File: src/rtl/gf_poly_divider_if.sv
// Start/busy/done handshake bundle for the GF(2) polynomial divider.
interface gf_poly_divider_if #(
  parameter int unsigned DATA_WIDTH = 4
);
  logic                      start;
  logic [2*DATA_WIDTH-1:0]   dividend;
  logic [DATA_WIDTH:0]       poly;
  logic                      busy;
  logic                      done;
  logic                      err;
  logic [DATA_WIDTH-1:0]     quotient;
  logic [DATA_WIDTH-1:0]     remainder;

  modport master (
    output start, dividend, poly,
    input  busy, done, err, quotient, remainder
  );

  modport slave (
    input  start, dividend, poly,
    output busy, done, err, quotient, remainder
  );
endinterface

File: src/rtl/gf_poly_divider.sv
// Bit-serial carry-less long division of a 2m-bit product by a degree-m modulus over GF(2).
// Define GF_DIV_RADIX2_EN to retire two quotient bits per cycle instead of one.
module gf_poly_divider #(
  parameter int unsigned DATA_WIDTH = 4
) (
  input  logic               clk,
  input  logic               rst,
  gf_poly_divider_if.slave   bus
);

  localparam int unsigned DW  = DATA_WIDTH;
  localparam int unsigned DW2 = 2 * DATA_WIDTH;
  localparam int unsigned CW  = (DW > 1) ? $clog2(DW) : 1;
  localparam int unsigned IW  = $clog2(DW2);
`ifdef GF_DIV_RADIX2_EN
  localparam int unsigned STEPS = 2;
`else
  localparam int unsigned STEPS = 1;
`endif

  typedef enum logic [1:0] {IDLE, RUN, DONE} state_t;

  state_t           state_q, state_n;
  logic [DW2-1:0]   w_q, w_n;
  logic [DW:0]      p_q, p_n;
  logic [CW-1:0]    cnt_q, cnt_n;
  logic [DW-1:0]    q_q, q_n;
  logic             busy_q, busy_n;
  logic             done_q, done_n;
  logic             err_q, err_n;
  logic [DW-1:0]    quo_q, quo_n;
  logic [DW-1:0]    rem_q, rem_n;

  // State and result registers
  always_ff @(posedge clk) begin
    if (rst) begin
      state_q <= IDLE;
      w_q     <= '0;
      p_q     <= '0;
      cnt_q   <= '0;
      q_q     <= '0;
      busy_q  <= 1'b0;
      done_q  <= 1'b0;
      err_q   <= 1'b0;
      quo_q   <= '0;
      rem_q   <= '0;
    end else begin
      state_q <= state_n;
      w_q     <= w_n;
      p_q     <= p_n;
      cnt_q   <= cnt_n;
      q_q     <= q_n;
      busy_q  <= busy_n;
      done_q  <= done_n;
      err_q   <= err_n;
      quo_q   <= quo_n;
      rem_q   <= rem_n;
    end
  end

  // Next-state, division steps and result capture
  always_comb begin
    logic [CW-1:0]  k;
    logic [IW-1:0]  bi;
    logic [DW2-1:0] wt;
    logic [DW-1:0]  qt;

    state_n = state_q;
    w_n     = w_q;
    p_n     = p_q;
    cnt_n   = cnt_q;
    q_n     = q_q;
    busy_n  = busy_q;
    done_n  = 1'b0;
    err_n   = err_q;
    quo_n   = quo_q;
    rem_n   = rem_q;
    k       = '0;
    bi      = '0;
    wt      = w_q;
    qt      = q_q;

    case (state_q)
      IDLE, DONE: begin
        state_n = IDLE;
        busy_n  = 1'b0;
        if (bus.start && !busy_q) begin
          state_n = RUN;
          w_n     = bus.dividend;
          p_n     = bus.poly;
          cnt_n   = CW'(DW - 1);
          q_n     = '0;
          busy_n  = 1'b1;
        end
      end
      RUN: begin
        if (!p_q[DW]) begin
          // Modulus without a leading term: report error without dividing
          state_n = DONE;
          busy_n  = 1'b0;
          done_n  = 1'b1;
          err_n   = 1'b1;
          quo_n   = '0;
          rem_n   = '0;
        end else begin
          // Chain up to STEPS reductions, highest bit first
          for (int s = 0; s < int'(STEPS); s++) begin
            if (int'(cnt_q) >= s) begin
              k     = cnt_q - CW'(s);
              bi    = IW'(DW) + IW'(k);
              qt[k] = wt[bi];
              if (wt[bi]) wt = wt ^ (DW2'(p_q) << k);
            end
          end
          w_n = wt;
          q_n = qt;
          if (int'(cnt_q) < int'(STEPS)) begin
            state_n = DONE;
            busy_n  = 1'b0;
            done_n  = 1'b1;
            err_n   = 1'b0;
            quo_n   = qt;
            rem_n   = wt[DW-1:0];
          end else begin
            cnt_n = cnt_q - CW'(STEPS);
          end
        end
      end
      default: begin
        state_n = IDLE;
        busy_n  = 1'b0;
      end
    endcase
  end

  assign bus.busy      = busy_q;
  assign bus.done      = done_q;
  assign bus.err       = err_q;
  assign bus.quotient  = quo_q;
  assign bus.remainder = rem_q;

endmodule

File: src/flat_wrapper.sv
// flat-port wrapper written by rule: the top's interface ports become plain ports
module gf_poly_divider_flat 
#(
  parameter int unsigned DATA_WIDTH = 4
)
  (clk, rst, bus_start, bus_dividend, bus_poly, bus_busy, bus_done, bus_err, bus_quotient, bus_remainder);
  gf_poly_divider_if #(.DATA_WIDTH(DATA_WIDTH)) bus_i ();
  input  logic clk;
  input  logic rst;
  input wire logic [$bits(bus_i.start)-1:0] bus_start;
  input wire logic [$bits(bus_i.dividend)-1:0] bus_dividend;
  input wire logic [$bits(bus_i.poly)-1:0] bus_poly;
  output wire logic [$bits(bus_i.busy)-1:0] bus_busy;
  output wire logic [$bits(bus_i.done)-1:0] bus_done;
  output wire logic [$bits(bus_i.err)-1:0] bus_err;
  output wire logic [$bits(bus_i.quotient)-1:0] bus_quotient;
  output wire logic [$bits(bus_i.remainder)-1:0] bus_remainder;
  assign bus_i.start = bus_start;
  assign bus_i.dividend = bus_dividend;
  assign bus_i.poly = bus_poly;
  assign bus_busy = bus_i.busy;
  assign bus_done = bus_i.done;
  assign bus_err = bus_i.err;
  assign bus_quotient = bus_i.quotient;
  assign bus_remainder = bus_i.remainder;
  gf_poly_divider #(.DATA_WIDTH(DATA_WIDTH)) u_core (.clk(clk), .rst(rst), .bus(bus_i));
endmodule
File: config.mk
export PLATFORM = asap7
export DESIGN_NAME = gf_poly_divider_flat
export DESIGN_NICKNAME = d
export VERILOG_FILES = /design/src/rtl/gf_poly_divider_if.sv /design/src/rtl/gf_poly_divider.sv /design/src/flat_wrapper.sv
export SDC_FILE = /design/constraint.sdc
export NUM_CORES = 1
export LEC_CHECK = 0
export BUFFER_PORTS_ARGS = -buffer_cell BUFx2_ASAP7_75t_R
export CORE_MARGIN = 1.5
export CORE_UTILIZATION = 53
export CORNER = TC
export DETAILED_ROUTE_END_ITERATION = 16
export PLACE_DENSITY = 0.81
export SKIP_CTS_REPAIR_TIMING = 1
export SLEW_MARGIN = 20
export SYNTH_ARGS = -nofsm -noshare
export SYNTH_HDL_FRONTEND = slang
export SYNTH_SLANG_ARGS = --single-unit
File: constraint.sdc
# times in ps, capacitances in fF
create_clock -name clk -period 240 [get_ports clk]
set_input_delay 12 -clock clk [delete_from_list [all_inputs] [get_ports clk]]
set_output_delay 12 -clock clk [all_outputs]
set_load 5 [all_outputs]
# Word level (Yosys, flattened, before mapping)
# Index checks and enable logic that the tools add are counted.
dict set report totals {
  register_bits 32
  inputBits 16
  out_inout_bits 11
  word_cells 71
}
dict set report classes {
  add_sub_neg 2
  n_lt_le_gt_ge 4
  n_eq_ne 8
  shift 1
  n_mux 31
  n_bitwise 2
  reduce_logical 12
}
# cell n
set ops {}
lappend ops {{$mux 4} 6}
lappend ops {{$mux 8} 3}
lappend ops {{$pmux 8 s2} 1}
lappend ops {{$mux 2} 5}
lappend ops {{$mux 1} 9}
lappend ops {{$pmux 2 s2} 2}
lappend ops {{$pmux 4 s2} 1}
lappend ops {{$reduce_and 4->1} 2}
lappend ops {{$shl 5x2->8} 1}
lappend ops {{$xor 8x8->8} 1}
lappend ops {{$ne 2x1->1 const B} 3}
lappend ops {{$bwmux 4} 1}
lappend ops {{$lt 3x4->1 const B} 1}
lappend ops {{$ne 2x2->1 const B} 2}
lappend ops {{$reduce_and 2->1} 2}
lappend ops {{$reduce_or 2->1} 2}
lappend ops {{$add 3x2->3 const A} 1}
lappend ops {{$bmux 1 s3} 1}
lappend ops {{$lt 2x3->1 const B} 1}
lappend ops {{$ne 3x3->1 const B} 1}
lappend ops {{$reduce_and 3->1} 1}
lappend ops {{$demux 1 s2} 1}
lappend ops {{$eq 2x1->1 const B} 1}
lappend ops {{$eq 2x2->1 const B} 1}
lappend ops {{9 further kinds} 10}

# Depth between registers and ports, before layout
# Gate-level depths: netlist of run 1.
dict set report logic_depth {
  ltp_word 7
  mapped_depth 7
  ltp_nobuf 5
}

# Least setup slack after synthesis of run 1
# OpenSTA, ideal clock, no wires.
dict set report synth_timing {
  kind {register to register}
  start {register u_core.state_q[1]}
  end {register u_core.w_q[1]}
  setup_time_ps 20.3
  arrival_ps 227.6
  required_time_ps 219.7
  setup_slack_ps -7.9
  path_stages_with_launch 7
  n_path_buf 1
  synth_period_minus_slack_ps 247.9
  path_cell_list {DFFHQNx1 > INVx2 > OR3x1 > BUFx6f > NAND2x2 > AND3x1 > AO221x2}
}
dict set report synth_between {
  elab_chain_cells 4
  elab_cells_between_ends 9
  classes_between {eq/ne: 4; mux: 1; reduce/logical: 4}
}
# item line
set synth_lines {}
lappend synth_lines {{start, declared} gf_poly_divider.sv:23} ;# state_t state_q, state_n;
lappend synth_lines {{start signal, assigned} gf_poly_divider.sv:48} ;# state_q <= state_n;
lappend synth_lines {{$eq 2x2->1 or $logic_not 2->1 (tied branches)} gf_poly_divider.sv:83} ;# case (state_q)
lappend synth_lines {{$reduce_or 2->1} gf_poly_divider.sv:83}
lappend synth_lines {{$ne 2x1->1 (no line) or $reduce_bool 2->1 (tied branches)} -}
lappend synth_lines {{$reduce_and 3->1 (no line)} -}
lappend synth_lines {{end signal, assigned} gf_poly_divider.sv:49} ;# w_q <= w_n;
lappend synth_lines {{end, declared} gf_poly_divider.sv:24} ;# logic [DW2-1:0] w_q, w_n;
# Parallel ways exist; a longest one is shown, timed or not.
# A chain may end at the register's enable or synchronous reset.

# Final worst setup path of run 1
dict set report layout_timing {
  start {register u_core.cnt_q[1]}
  end {register u_core.w_q[6]}
}
dict set report layout_between {
  elab_chain_cells 5
  elab_cells_between_ends 10
  classes_between {add/sub: 1; eq/ne: 1; shift: 1; mux: 5; bitwise: 1; reduce/logical: 1}
}
# item line
set layout_lines {}
lappend layout_lines {{start, declared} gf_poly_divider.sv:26} ;# logic [CW-1:0] cnt_q, cnt_n;
lappend layout_lines {{start signal, assigned} gf_poly_divider.sv:51} ;# cnt_q <= cnt_n;
lappend layout_lines {{$add 3x2->3 or $shl 5x2->8 (tied branches)} {gf_poly_divider.sv:110, gf_poly_divider.sv:112}}
lappend layout_lines {{$bmux 1 s3 or $xor 8x8->8 (tied branches)} gf_poly_divider.sv:112} ;# if (wt[bi]) wt = wt ^ (DW2'(p_q) << k);
lappend layout_lines {{$mux 1 (not written as such) or $mux 8 (tied branches)} gf_poly_divider.sv:112}
lappend layout_lines {{$ne 2x1->1 (no line) or $mux 8 (tied branches)} -}
lappend layout_lines {{$reduce_and 4->1 (no line) or $pmux 8 s2 (tied branches)} -}
# Parallel ways exist; a longest one is shown, timed or not. The select of a mux whose other input is x is not followed.

==> summary.txt, run 1 <==
status = finished with violations
violated checks = setup timing
Synth Instances = 212
Initial Util = 55.5%
DP Wirelength = 422 um
Design Area, Final = 35.8 um^2
max-cap viol count = 0
Yosys cell types = 38
Fmax = 4010 MHz
endpoints failing hold = 0
Max IR drop VDD = 0.00215 V
crit path DAT = 286 ps
fin worst setup slack = -9.67 ps
measured slew at the worst slew-check pin = 95.4 ps
Synth top cells by count = DFFHQNx1 (30), INVx1 (18), AO21x1 (14), AND2x2 (13)
# nets final = 297
post-synthesis to final-layout area growth = 26.2%
Tcrit/Tclk final = 104%
async set-reset flop share out of synthesis = 0%
I/O Buffers = 26
Seq/Total Area, Yosys = 30.8%
Row Count = 26
critical path capture point type = flop
vias in the first global route = 1971
final core utilization = 70.0%
Crit Reg-Reg Startpoint = u_core.cnt_q[1]
vias = 2217
global-route wire length before repair = 885 um
Slew HR = 70.2%
clock slew at reported path FFs = 29 ps
worst endpoint required time = 276 ps
routed length per instance = 1.72 um
final setup vio count = 8
Synth Warn # = 1
Root Driver = BUFx2
Pleak = 0.0325 uW
TritonCTS clock tree = done
top-count cell post-synth = DFFHQNx1
Synth Cell Area = 28.4 um^2
share of the synthesized area in the top cell type = 30.8%
proportion of layout cells with a drive suffix above 1 = 52.8%
Setup crit start kind = flop
Worst Skew = 4.09 ps
clock latency at the later pin of the worst-skew pair = 51 ps
Worst Setup SP = u_core.cnt_q[1]
DRT Pass-1 Iters = 4
clock sinks = 30
post-synth top area cell = DFFHQNx1
Die H = 10.3 um
DRT antenna net count = 0
placed cell area = 33.6 um^2
Mean Syn Cell Area = 0.134 um^2
hold_sp = bus_start
residual DRC count = 0
Synthesized Nets = 228
maximum fanout along the worst path = 7
pin count of the biggest net entering global routing = 16
Tmin final = 250 ps
Yosys reg bits = 30
gr usage total = 6.24%
fill count = 269
# diodes = 0
total gr overflow = 0
gpl congestion = 0.505
RSZ-0062 raised after global routing = yes
total CTS buffers = 5
die area = 106 um^2
vias per std cell = 6.64
synth top area cells = DFFHQNx1 (31%), AO211x2 (4.9%), AO21x1 (4.3%)
main flop type after synthesis = DFFHQNx1
IO Pins = 27
Power Dens Cells = 10300 mW/mm^2
CTS Buffer Depth = 2
Core Region = 51.2 um^2
fin. max-slew vios = 0
drt total wl = 574 um
worst hold path type = in2reg
1st-iter DRT viols = 38
critical path class = reg2reg
Die Wd = 10.3 um
H-tree levels = 2
[critical path, cell delays in order (launching register included)]
cell      delay, ps
DFFHQNx1         74
INVx3            20
BUFx6f           25
BUFx6f           18
OA211x2          35
XNOR2x2          30
OAI22x1          12
AOI221x1         19
[where the power goes]
group,internal (uW),switching (uW)
Combinational,63.7,57.3
Clock,31.0,52.1
Sequential,157,7.17
[through the flow]
| step | hold slack, ps | setup WS [ps] | cells | TNS [ps] | total power [uW] |
|---|---|---|---|---|---|
| 2_1_floorplan | 25.2 | -6.26 | 212 | -19.1 | 254 |
| 3_3_place_gp | 38.7 | -4.54 | 308 | -14.0 | 281 |
| 3_5_place_dp | 39.0 | -6.93 | 308 | -33.5 | 282 |
| 4_1_cts | -20.7 | -8.10 | 316 | -41.7 | 360 |
| 5_1_grt | 2.13 | -15.3 | 334 | -106 | 377 |
| 6_report | 3.35 | -9.67 | 334 | -42.0 | 368 |
[metal layers]
layer | vias up | global-route usage [%] | wire length, um
M1 | 885 | - | -
M2 | 1196 | 13.1 | 211
M5 | 0 | 1.92 | 15
M3 | 116 | 12.9 | 295
M6 | 0 | 0 | 0
M4 | 20 | 2.23 | 52
M7 | - | 0 | 0
[logic make-up (layout without fill, tap and decap cells)]
kind of cell / Yosys count / in the layout / synth area share (%)
AOI/OAI and AO/OA: 72 / 72 / 34.4
and+or+nand+nor: 68 / 68 / 22.0
buffers and inverters: 35 / 105 / 8.63
DFF: 30 / 30 / 30.8
xor gates and xnor gates: 7 / 7 / 4.11
[state kept, by name, summed over array words and instances (netlist names)]
name                  count
u_core.bus.err            1
u_core.bus.done           1
u_core.cnt_q              2
u_core.state_q            2
u_core.w_q                8
u_core.bus.quotient       4
u_core.bus.remainder      4
u_core.p_q                5
u_core.q_q                3
[final timing paths]
kind	endpoint	slack, ps	cells past startpoint
hold reg to reg	u_core.q_q[3]	66	2
setup reg to reg	u_core.w_q[6]	-10	7
setup / recovery	u_core.w_q[6]	-10	7
hold / removal	u_core.w_q[2]	3	3
[placed cells by master, fill, tap and decap left out, types with 4 or more instances in the layout]
master,netlist,layout
AO21x1,14,14
AO211x2,6,6
OR3x1,7,6
XNOR2x2,4,4
BUFx2,5,46
AND4x1,4,4
AND2x4,1,4
AOI21x1,9,9
BUFx3,4,29
BUFx6f,1,7
OR2x2,6,6
AND2x2,13,10
AOI221x1,5,5
DFFHQNx1,30,30
OA21x2,10,10
OA211x2,10,10
INVx1,18,18
AND3x1,6,5
NOR2x1,12,12
NAND2x1,12,12
OR4x1,5,5
[cell type report]
cell class | instances | area (um^2) | share of cell area (%)
Clock buffer | 7 | 0.510 | 1.42
Clock inverter | 1 | 0.0729 | 0.203
Inverter | 22 | 1.09 | 3.05
Multi-Input combinational cell | 147 | 17.5 | 48.8
Sequential cell | 30 | 8.75 | 24.4
Tap cell | 52 | 1.52 | 4.23
Timing Repair Buffer | 75 | 6.40 | 17.9
(Power assumes the default switching activity.)
==> run 2, diff against run 1 <==
--- a/config.mk
+++ b/config.mk
@@ -6,7 +6,7 @@
 export NUM_CORES = 1
 export LEC_CHECK = 0
 export BUFFER_PORTS_ARGS = -buffer_cell BUFx2_ASAP7_75t_R
-export CORE_MARGIN = 1.5
+export CORE_MARGIN = 1
 export CORE_UTILIZATION = 53
 export CORNER = TC
 export DETAILED_ROUTE_END_ITERATION = 16
==> run 2 against run 1 <==
  * The flow still finishes with violations (setup timing)
  * Cell count up 0.60%
  * Cell area is 1.4% higher
  * Worst hold slack worse by 0.76 ps
  * Utilization up 0.97 points
  * Clock power rose by 23%
  * Wire length down 0.87%
  * Combinational power rose by 3%
  * Flip-flop and latch count is the same
  * Non-clock buffer count increased by 2
  * Clock-buffer cell count increased by 1
  * Register-to-register slack worse by 3 ps
  * Clock skew is 1.1 ps higher
  * Critical path type unchanged
  * Critical endpoint is now u_core.w_q[7]
  * Largest cell class unchanged
==> summary.txt, run 2 (same netlist as run 1, synthesis figures left out) <==
status = finished with violations (unchanged)
violated checks = setup timing (unchanged)
final cell count without fillers = 336 (was 334)
total CTS buffers = 5 (unchanged)
total gr overflow = 0 (unchanged)
worst hold path type = in2reg (unchanged)
Post-Place Worst Slack = -12.5 ps (was -6.93 ps)
critical path class = reg2reg (unchanged)
Core Region = 51.2 um^2 (unchanged)
Top Registers = u_core.w_q x8, u_core.p_q x5 (unchanged)
gpl congestion = 0.512 (was 0.505)
crit path DAT = 289 ps (was 286 ps)
DP Cell Count = 307 (was 308)
Fmax = 3960 MHz (was 4010 MHz)
M2 wire length = 208 um (was 211 um)
measured slew at the worst slew-check pin = 96.7 ps (was 95.4 ps)
M3 routed WL = 291 um (was 295 um)
Die H = 9.32 um (was 10.3 um)
Pleak = 0.0335 uW (was 0.0325 uW)
clock slew at reported path FFs = 30 ps (was 29 ps)
1st-iter DRT viols = 37 (was 38)
vias = 2193 (was 2217)
Tmin final = 252 ps (was 250 ps)
drt total wl = 569 um (was 574 um)
H-tree levels = 2 (unchanged)
# diodes = 0 (unchanged)
CTS Buffer Depth = 2 (unchanged)
commonest cells after routing, fill and taps aside = BUFx2 (46), DFFHQNx1 (30), BUFx3 (27), INVx1 (18), AO21x1 (14) (was BUFx2 (46), DFFHQNx1 (30), BUFx3 (29), INVx1 (18), AO21x1 (14))
TritonCTS clock tree = done (unchanged)
vias in the first global route = 1987 (was 1971)
critical path capture point type = flop (unchanged)
worst endpoint required time = 277 ps (was 276 ps)
fin worst setup slack = -12.4 ps (was -9.67 ps)
clock sinks = 30 (unchanged)
Initial Util = 55.5% (unchanged)
I/O Buffers = 26 (unchanged)
max-cap viol count = 0 (unchanged)
most common cell after layout, fill and taps aside = BUFx2 (unchanged)
routed length per instance = 1.69 um (was 1.72 um)
# nets final = 299 (was 297)
post-synthesis to final-layout area growth = 28.0% (was 26.2%)
Row Count = 26 (unchanged)
clock latency at the later pin of the worst-skew pair = 51 ps (about the same)
pin count of the biggest net entering global routing = 16 (unchanged)
Slew HR = 69.8% (was 70.2%)
final setup vio count = 9 (was 8)
endpoints failing hold = 0 (unchanged)
DRT Pass-1 Iters = 4 (unchanged)
Die Wd = 9.32 um (was 10.3 um)
RSZ-0062 raised after global routing = yes (unchanged)
Worst Skew = 5.22 ps (was 4.09 ps)
fin. max-slew vios = 0 (unchanged)
vias per std cell = 6.53 (was 6.64)
Tcrit/Tclk final = 105% (was 104%)
die area = 86.8 um^2 (was 106 um^2)
gr usage total = 7.97% (was 6.24%)
Power Dens Cells = 10800 mW/mm^2 (was 10300 mW/mm^2)
Largest Register = u_core.w_q (unchanged)
Setup crit start kind = flop (unchanged)
proportion of layout cells with a drive suffix above 1 = 53.5% (was 52.8%)
residual DRC count = 0 (unchanged)
maximum fanout along the worst path = 5 (was 7)
max reg flops = 8 (unchanged)
DP Wirelength = 416 um (was 422 um)
Root Driver = BUFx2 (unchanged)
WL M4 = 49 um (was 52 um)
Max IR drop VDD = 0.00248 V (was 0.00215 V)
IO Pins = 27 (unchanged)
global-route wire length before repair = 899 um (was 885 um)
DRT antenna net count = 0 (unchanged)
## run 2: cell count changes in the layout (fill, tap and decap cells not counted), sizes merged
cell | before | now
INV | 23 | 22
BUF | 82 | 85
## run 2: metal layers
metal / track usage (%) / vias up / part of all wire, %
M4: 2.63 / 20 / 8.6
M7: 0 / - / 0
M5: 2.64 / 0 / 3.5
M3: 16.2 / 105 / 51
M6: 0 / 0 / 0
M2: 17.2 / 1179 / 37
M1: - / 889 / -
## run 2: final cells by class
class	instances	area [um^2]
Inverter	22	1.12
Clock buffer	8	0.758
Multi-Input combinational cell	147	17.5
Timing Repair Buffer	77	6.74
Fill cell	249	14.8
Tap cell	52	1.52
Sequential cell	30	8.75
## run 2: power breakdown
part	internal (uW)	total, uW	switching, uW
clock	50.1	102	52.4
sequential	157	163	6.64
combinational	65.9	125	59.3
## run 2: through the flow
step / TNS, ps / total power, uW / utilization [%] / area (um^2) / hold WS [ps]
6_report: -65.8 / 391 / 71.0 / 36.3 / 2.59
5_1_grt: -123 / 400 / 71.0 / 36.3 / 1.28
4_1_cts: -53.0 / 379 / 67.0 / 34.3 / -21.5
3_5_place_dp: -29.4 / 282 / 65.5 / 33.5 / 39.4
3_3_place_gp: -6.64 / 281 / 65.5 / 33.5 / 37.8
2_1_floorplan: -19.1 / 254 / - / 28.6 / 25.2
## run 2: worst max-delay path: stages (launching register included)
cell and delay [ps]:
DFFHQNx1 61, BUFx6f 27, AND2x4 20, AO211x2 29
BUFx3 22, AO32x1 38, BUFx3 25, AOI221x1 15
## run 2: path summary, 6_finish.rpt
kind,start,to,slack (ps),cells after the start
worst max-delay path,u_core.cnt_q[1],u_core.w_q[7],-12,7
worst min-delay path,bus_dividend[7],u_core.w_q[7],3,4
worst max register to register,u_core.cnt_q[1],u_core.w_q[7],-12,7
worst min register to register,u_core.q_q[2],u_core.q_q[2],65,2
==> run 3, diff against run 2 <==
--- a/config.mk
+++ b/config.mk
@@ -6,6 +6,7 @@
 export NUM_CORES = 1
 export LEC_CHECK = 0
 export BUFFER_PORTS_ARGS = -buffer_cell BUFx2_ASAP7_75t_R
+export CORE_ASPECT_RATIO = 0.9
 export CORE_MARGIN = 1
 export CORE_UTILIZATION = 53
 export CORNER = TC
==> run 3 against run 2 <==
  * Critical path type unchanged
  * Die area about the same
  * Sequential power is essentially flat
  * Clock skew is 0.12 ps lower
  * Cell count rose by 0.30%
  * Flip-flop and latch count did not move
  * Largest power group unchanged
  * Via count increased by 2.7%
  * The run still ends with setup timing unresolved
==> summary.txt, run 3 (same netlist as run 1, synthesis figures left out) <==
clock sinks = 30 (unchanged)
CTS Buffer Depth = 2 (unchanged)
vias per std cell = 6.69 (was 6.53)
Pleak = 0.0330 uW (was 0.0335 uW)
Power Dens Cells = 10400 mW/mm^2 (was 10800 mW/mm^2)
routed length per instance = 1.70 um (was 1.69 um)
critical-path cell list = AND2x2, AO211x2, AOI211x1, XNOR2x1, AO221x2 (was BUFx6f, AND2x4, AO211x2, BUFx3, AO32x1, BUFx3, AOI221x1)
violated checks = setup timing (unchanged)
critical path class = reg2reg (unchanged)
drt total wl = 572 um (was 569 um)
residual DRC count = 0 (unchanged)
DRT Pass-1 Iters = 6 (was 4)
Initial Util = 54.8% (was 55.5%)
hold_sp = bus_dividend[7] (unchanged)
clock latency at the later pin of the worst-skew pair = 52 ps (was 51 ps)
commonest cells after routing, fill and taps aside = BUFx2 (43), BUFx3 (37), DFFHQNx1 (30), INVx1 (18), AO21x1 (14) (was BUFx2 (46), DFFHQNx1 (30), BUFx3 (27), INVx1 (18), AO21x1 (14))
CP max stage delay = 76 ps (was 61 ps)
endpoints failing hold = 0 (unchanged)
DRT antenna net count = 0 (unchanged)
Top Registers = u_core.w_q x8, u_core.p_q x5 (unchanged)
Crit Reg-Reg Startpoint = u_core.cnt_q[1] (unchanged)
1st-iter DRT viols = 30 (was 37)
Slew HR = 77.0% (was 69.8%)
fin worst setup slack = -13.2 ps (was -12.4 ps)
measured slew at the worst slew-check pin = 73.5 ps (was 96.7 ps)
clock slew at reported path FFs = 32 ps (was 30 ps)
Largest Register = u_core.w_q (unchanged)
# nets final = 302 (was 299)
gr usage total = 8.25% (was 7.97%)
Fmax = 3950 MHz (was 3960 MHz)
Tcrit/Tclk final = 105% (about the same)
flop2flop setup slack = -13 ps (was -12 ps)
total CTS buffers = 5 (unchanged)
fin. max-slew vios = 0 (unchanged)
status = finished with violations (unchanged)
die area = 86.9 um^2 (was 86.8 um^2)
I/O Buffers = 26 (unchanged)
global-route wire length before repair = 917 um (was 899 um)
gpl congestion = 0.528 (was 0.512)
final setup vio count = 8 (was 9)
max-cap viol count = 0 (unchanged)
critical path capture point type = flop (unchanged)
Slowest-stage cell, CP = DFFHQNx1 (unchanged)
Die H = 8.94 um (was 9.32 um)
most common cell after layout, fill and taps aside = BUFx2 (unchanged)
total gr overflow = 0 (unchanged)
Core Region = 51.8 um^2 (was 51.2 um^2)
Hold Worst Slack = 0.762 ps (was 2.59 ps)
Setup crit start kind = flop (unchanged)
WHS Path Cells = 4 (unchanged)
maximum fanout along the worst path = 8 (was 5)
# diodes = 0 (unchanged)
max reg flops = 8 (unchanged)
Die Wd = 9.71 um (was 9.32 um)
H-tree levels = 2 (unchanged)
setup TNS = -68.7 ps (was -65.8 ps)
vias = 2253 (was 2193)
Row Count = 25 (was 26)
RSZ-0062 raised after global routing = yes (unchanged)
IO Pins = 27 (unchanged)
worst path bufs/invs = 0 (was 3)
vias in the first global route = 2008 (was 1987)
Max IR drop VDD = 0.00302 V (was 0.00248 V)
DP Wirelength = 428 um (was 416 um)
final cell count without fillers = 337 (was 336)
reg2reg path depth = 5 (was 7)
worst endpoint required time = 279 ps (was 277 ps)
total power = 375 uW (was 391 uW)
CP top delay family = compound AO/OA/AOI/OAI gates (unchanged)
Root Driver = BUFx2 (unchanged)
crit path DAT = 292 ps (was 289 ps)
WHS Endpoint = u_core.w_q[7] (unchanged)
DP Cell Count = 315 (was 307)
Worst Skew = 5.10 ps (was 5.22 ps)
TritonCTS clock tree = done (unchanged)
worst hold path type = in2reg (unchanged)
RR Endpoint = u_core.w_q[1] (was u_core.w_q[7])
pin count of the biggest net entering global routing = 19 (was 16)
proportion of layout cells with a drive suffix above 1 = 53.7% (was 53.5%)
post-synthesis to final-layout area growth = 27.4% (was 28.0%)
Tmin final = 253 ps (was 252 ps)
-- run 3: metrics by stage --
step | util (%) | setup slack, ps | instance area, um^2
final | 69.9 | -13.2 | 36.2
after global placement | 66.1 | -11.9 | 34.2
after floorplan | - | -6.26 | 28.6
after detailed placement | 66.1 | -15.6 | 34.2
after CTS | 67.4 | -16.8 | 34.9
after global routing | 69.9 | -18.5 | 36.2
-- run 3: area by class of cell --
cell class | instances | area (um^2)
Clock buffer | 6 | 0.481
Timing Repair Buffer | 80 | 6.74
Sequential cell | 30 | 8.75
Tap cell | 50 | 1.46
Multi-Input combinational cell | 147 | 17.5
Clock inverter | 2 | 0.146
Fill cell | 259 | 15.6
Inverter | 22 | 1.09
-- run 3: worst min-delay path, cell delays in order --
cell and delay, ps:
BUFx2 15, BUFx2 18, OAI21x1 11, AOI221x1 13
-- run 3: worst max-delay path by stage --
stage,startpoint,endpoint,slack [ps],cells after the start
final,u_core.cnt_q[1],u_core.w_q[1],-13,5
after global routing,u_core.cnt_q[1],u_core.w_q[1],-18,5
after CTS,u_core.cnt_q[1],u_core.w_q[3],-17,6
after detailed placement,u_core.cnt_q[1],u_core.w_q[3],-16,6
after global placement,u_core.cnt_q[1],u_core.w_q[3],-12,6
after floorplan,u_core.state_q[1],u_core.w_q[1],-6,6
-- run 3: layer usage --
layer	global-route usage [%]	wire (um)	up-vias	part of all wire (%)
M6	0	0	0	0
M2	18.4	213	1187	37
M3	16.8	287	149	50
M7	0	0	-	0
M1	-	-	896	-
M5	2.06	13	0	2.3
M4	2.56	57	21	10
-- run 3: power breakdown --
| group | switching, uW | total, uW | internal (uW) |
|---|---|---|---|
| registers | 6.88 | 163 | 156 |
| logic | 58.4 | 124 | 65.6 |
| clock network | 55.9 | 88.1 | 32.1 |
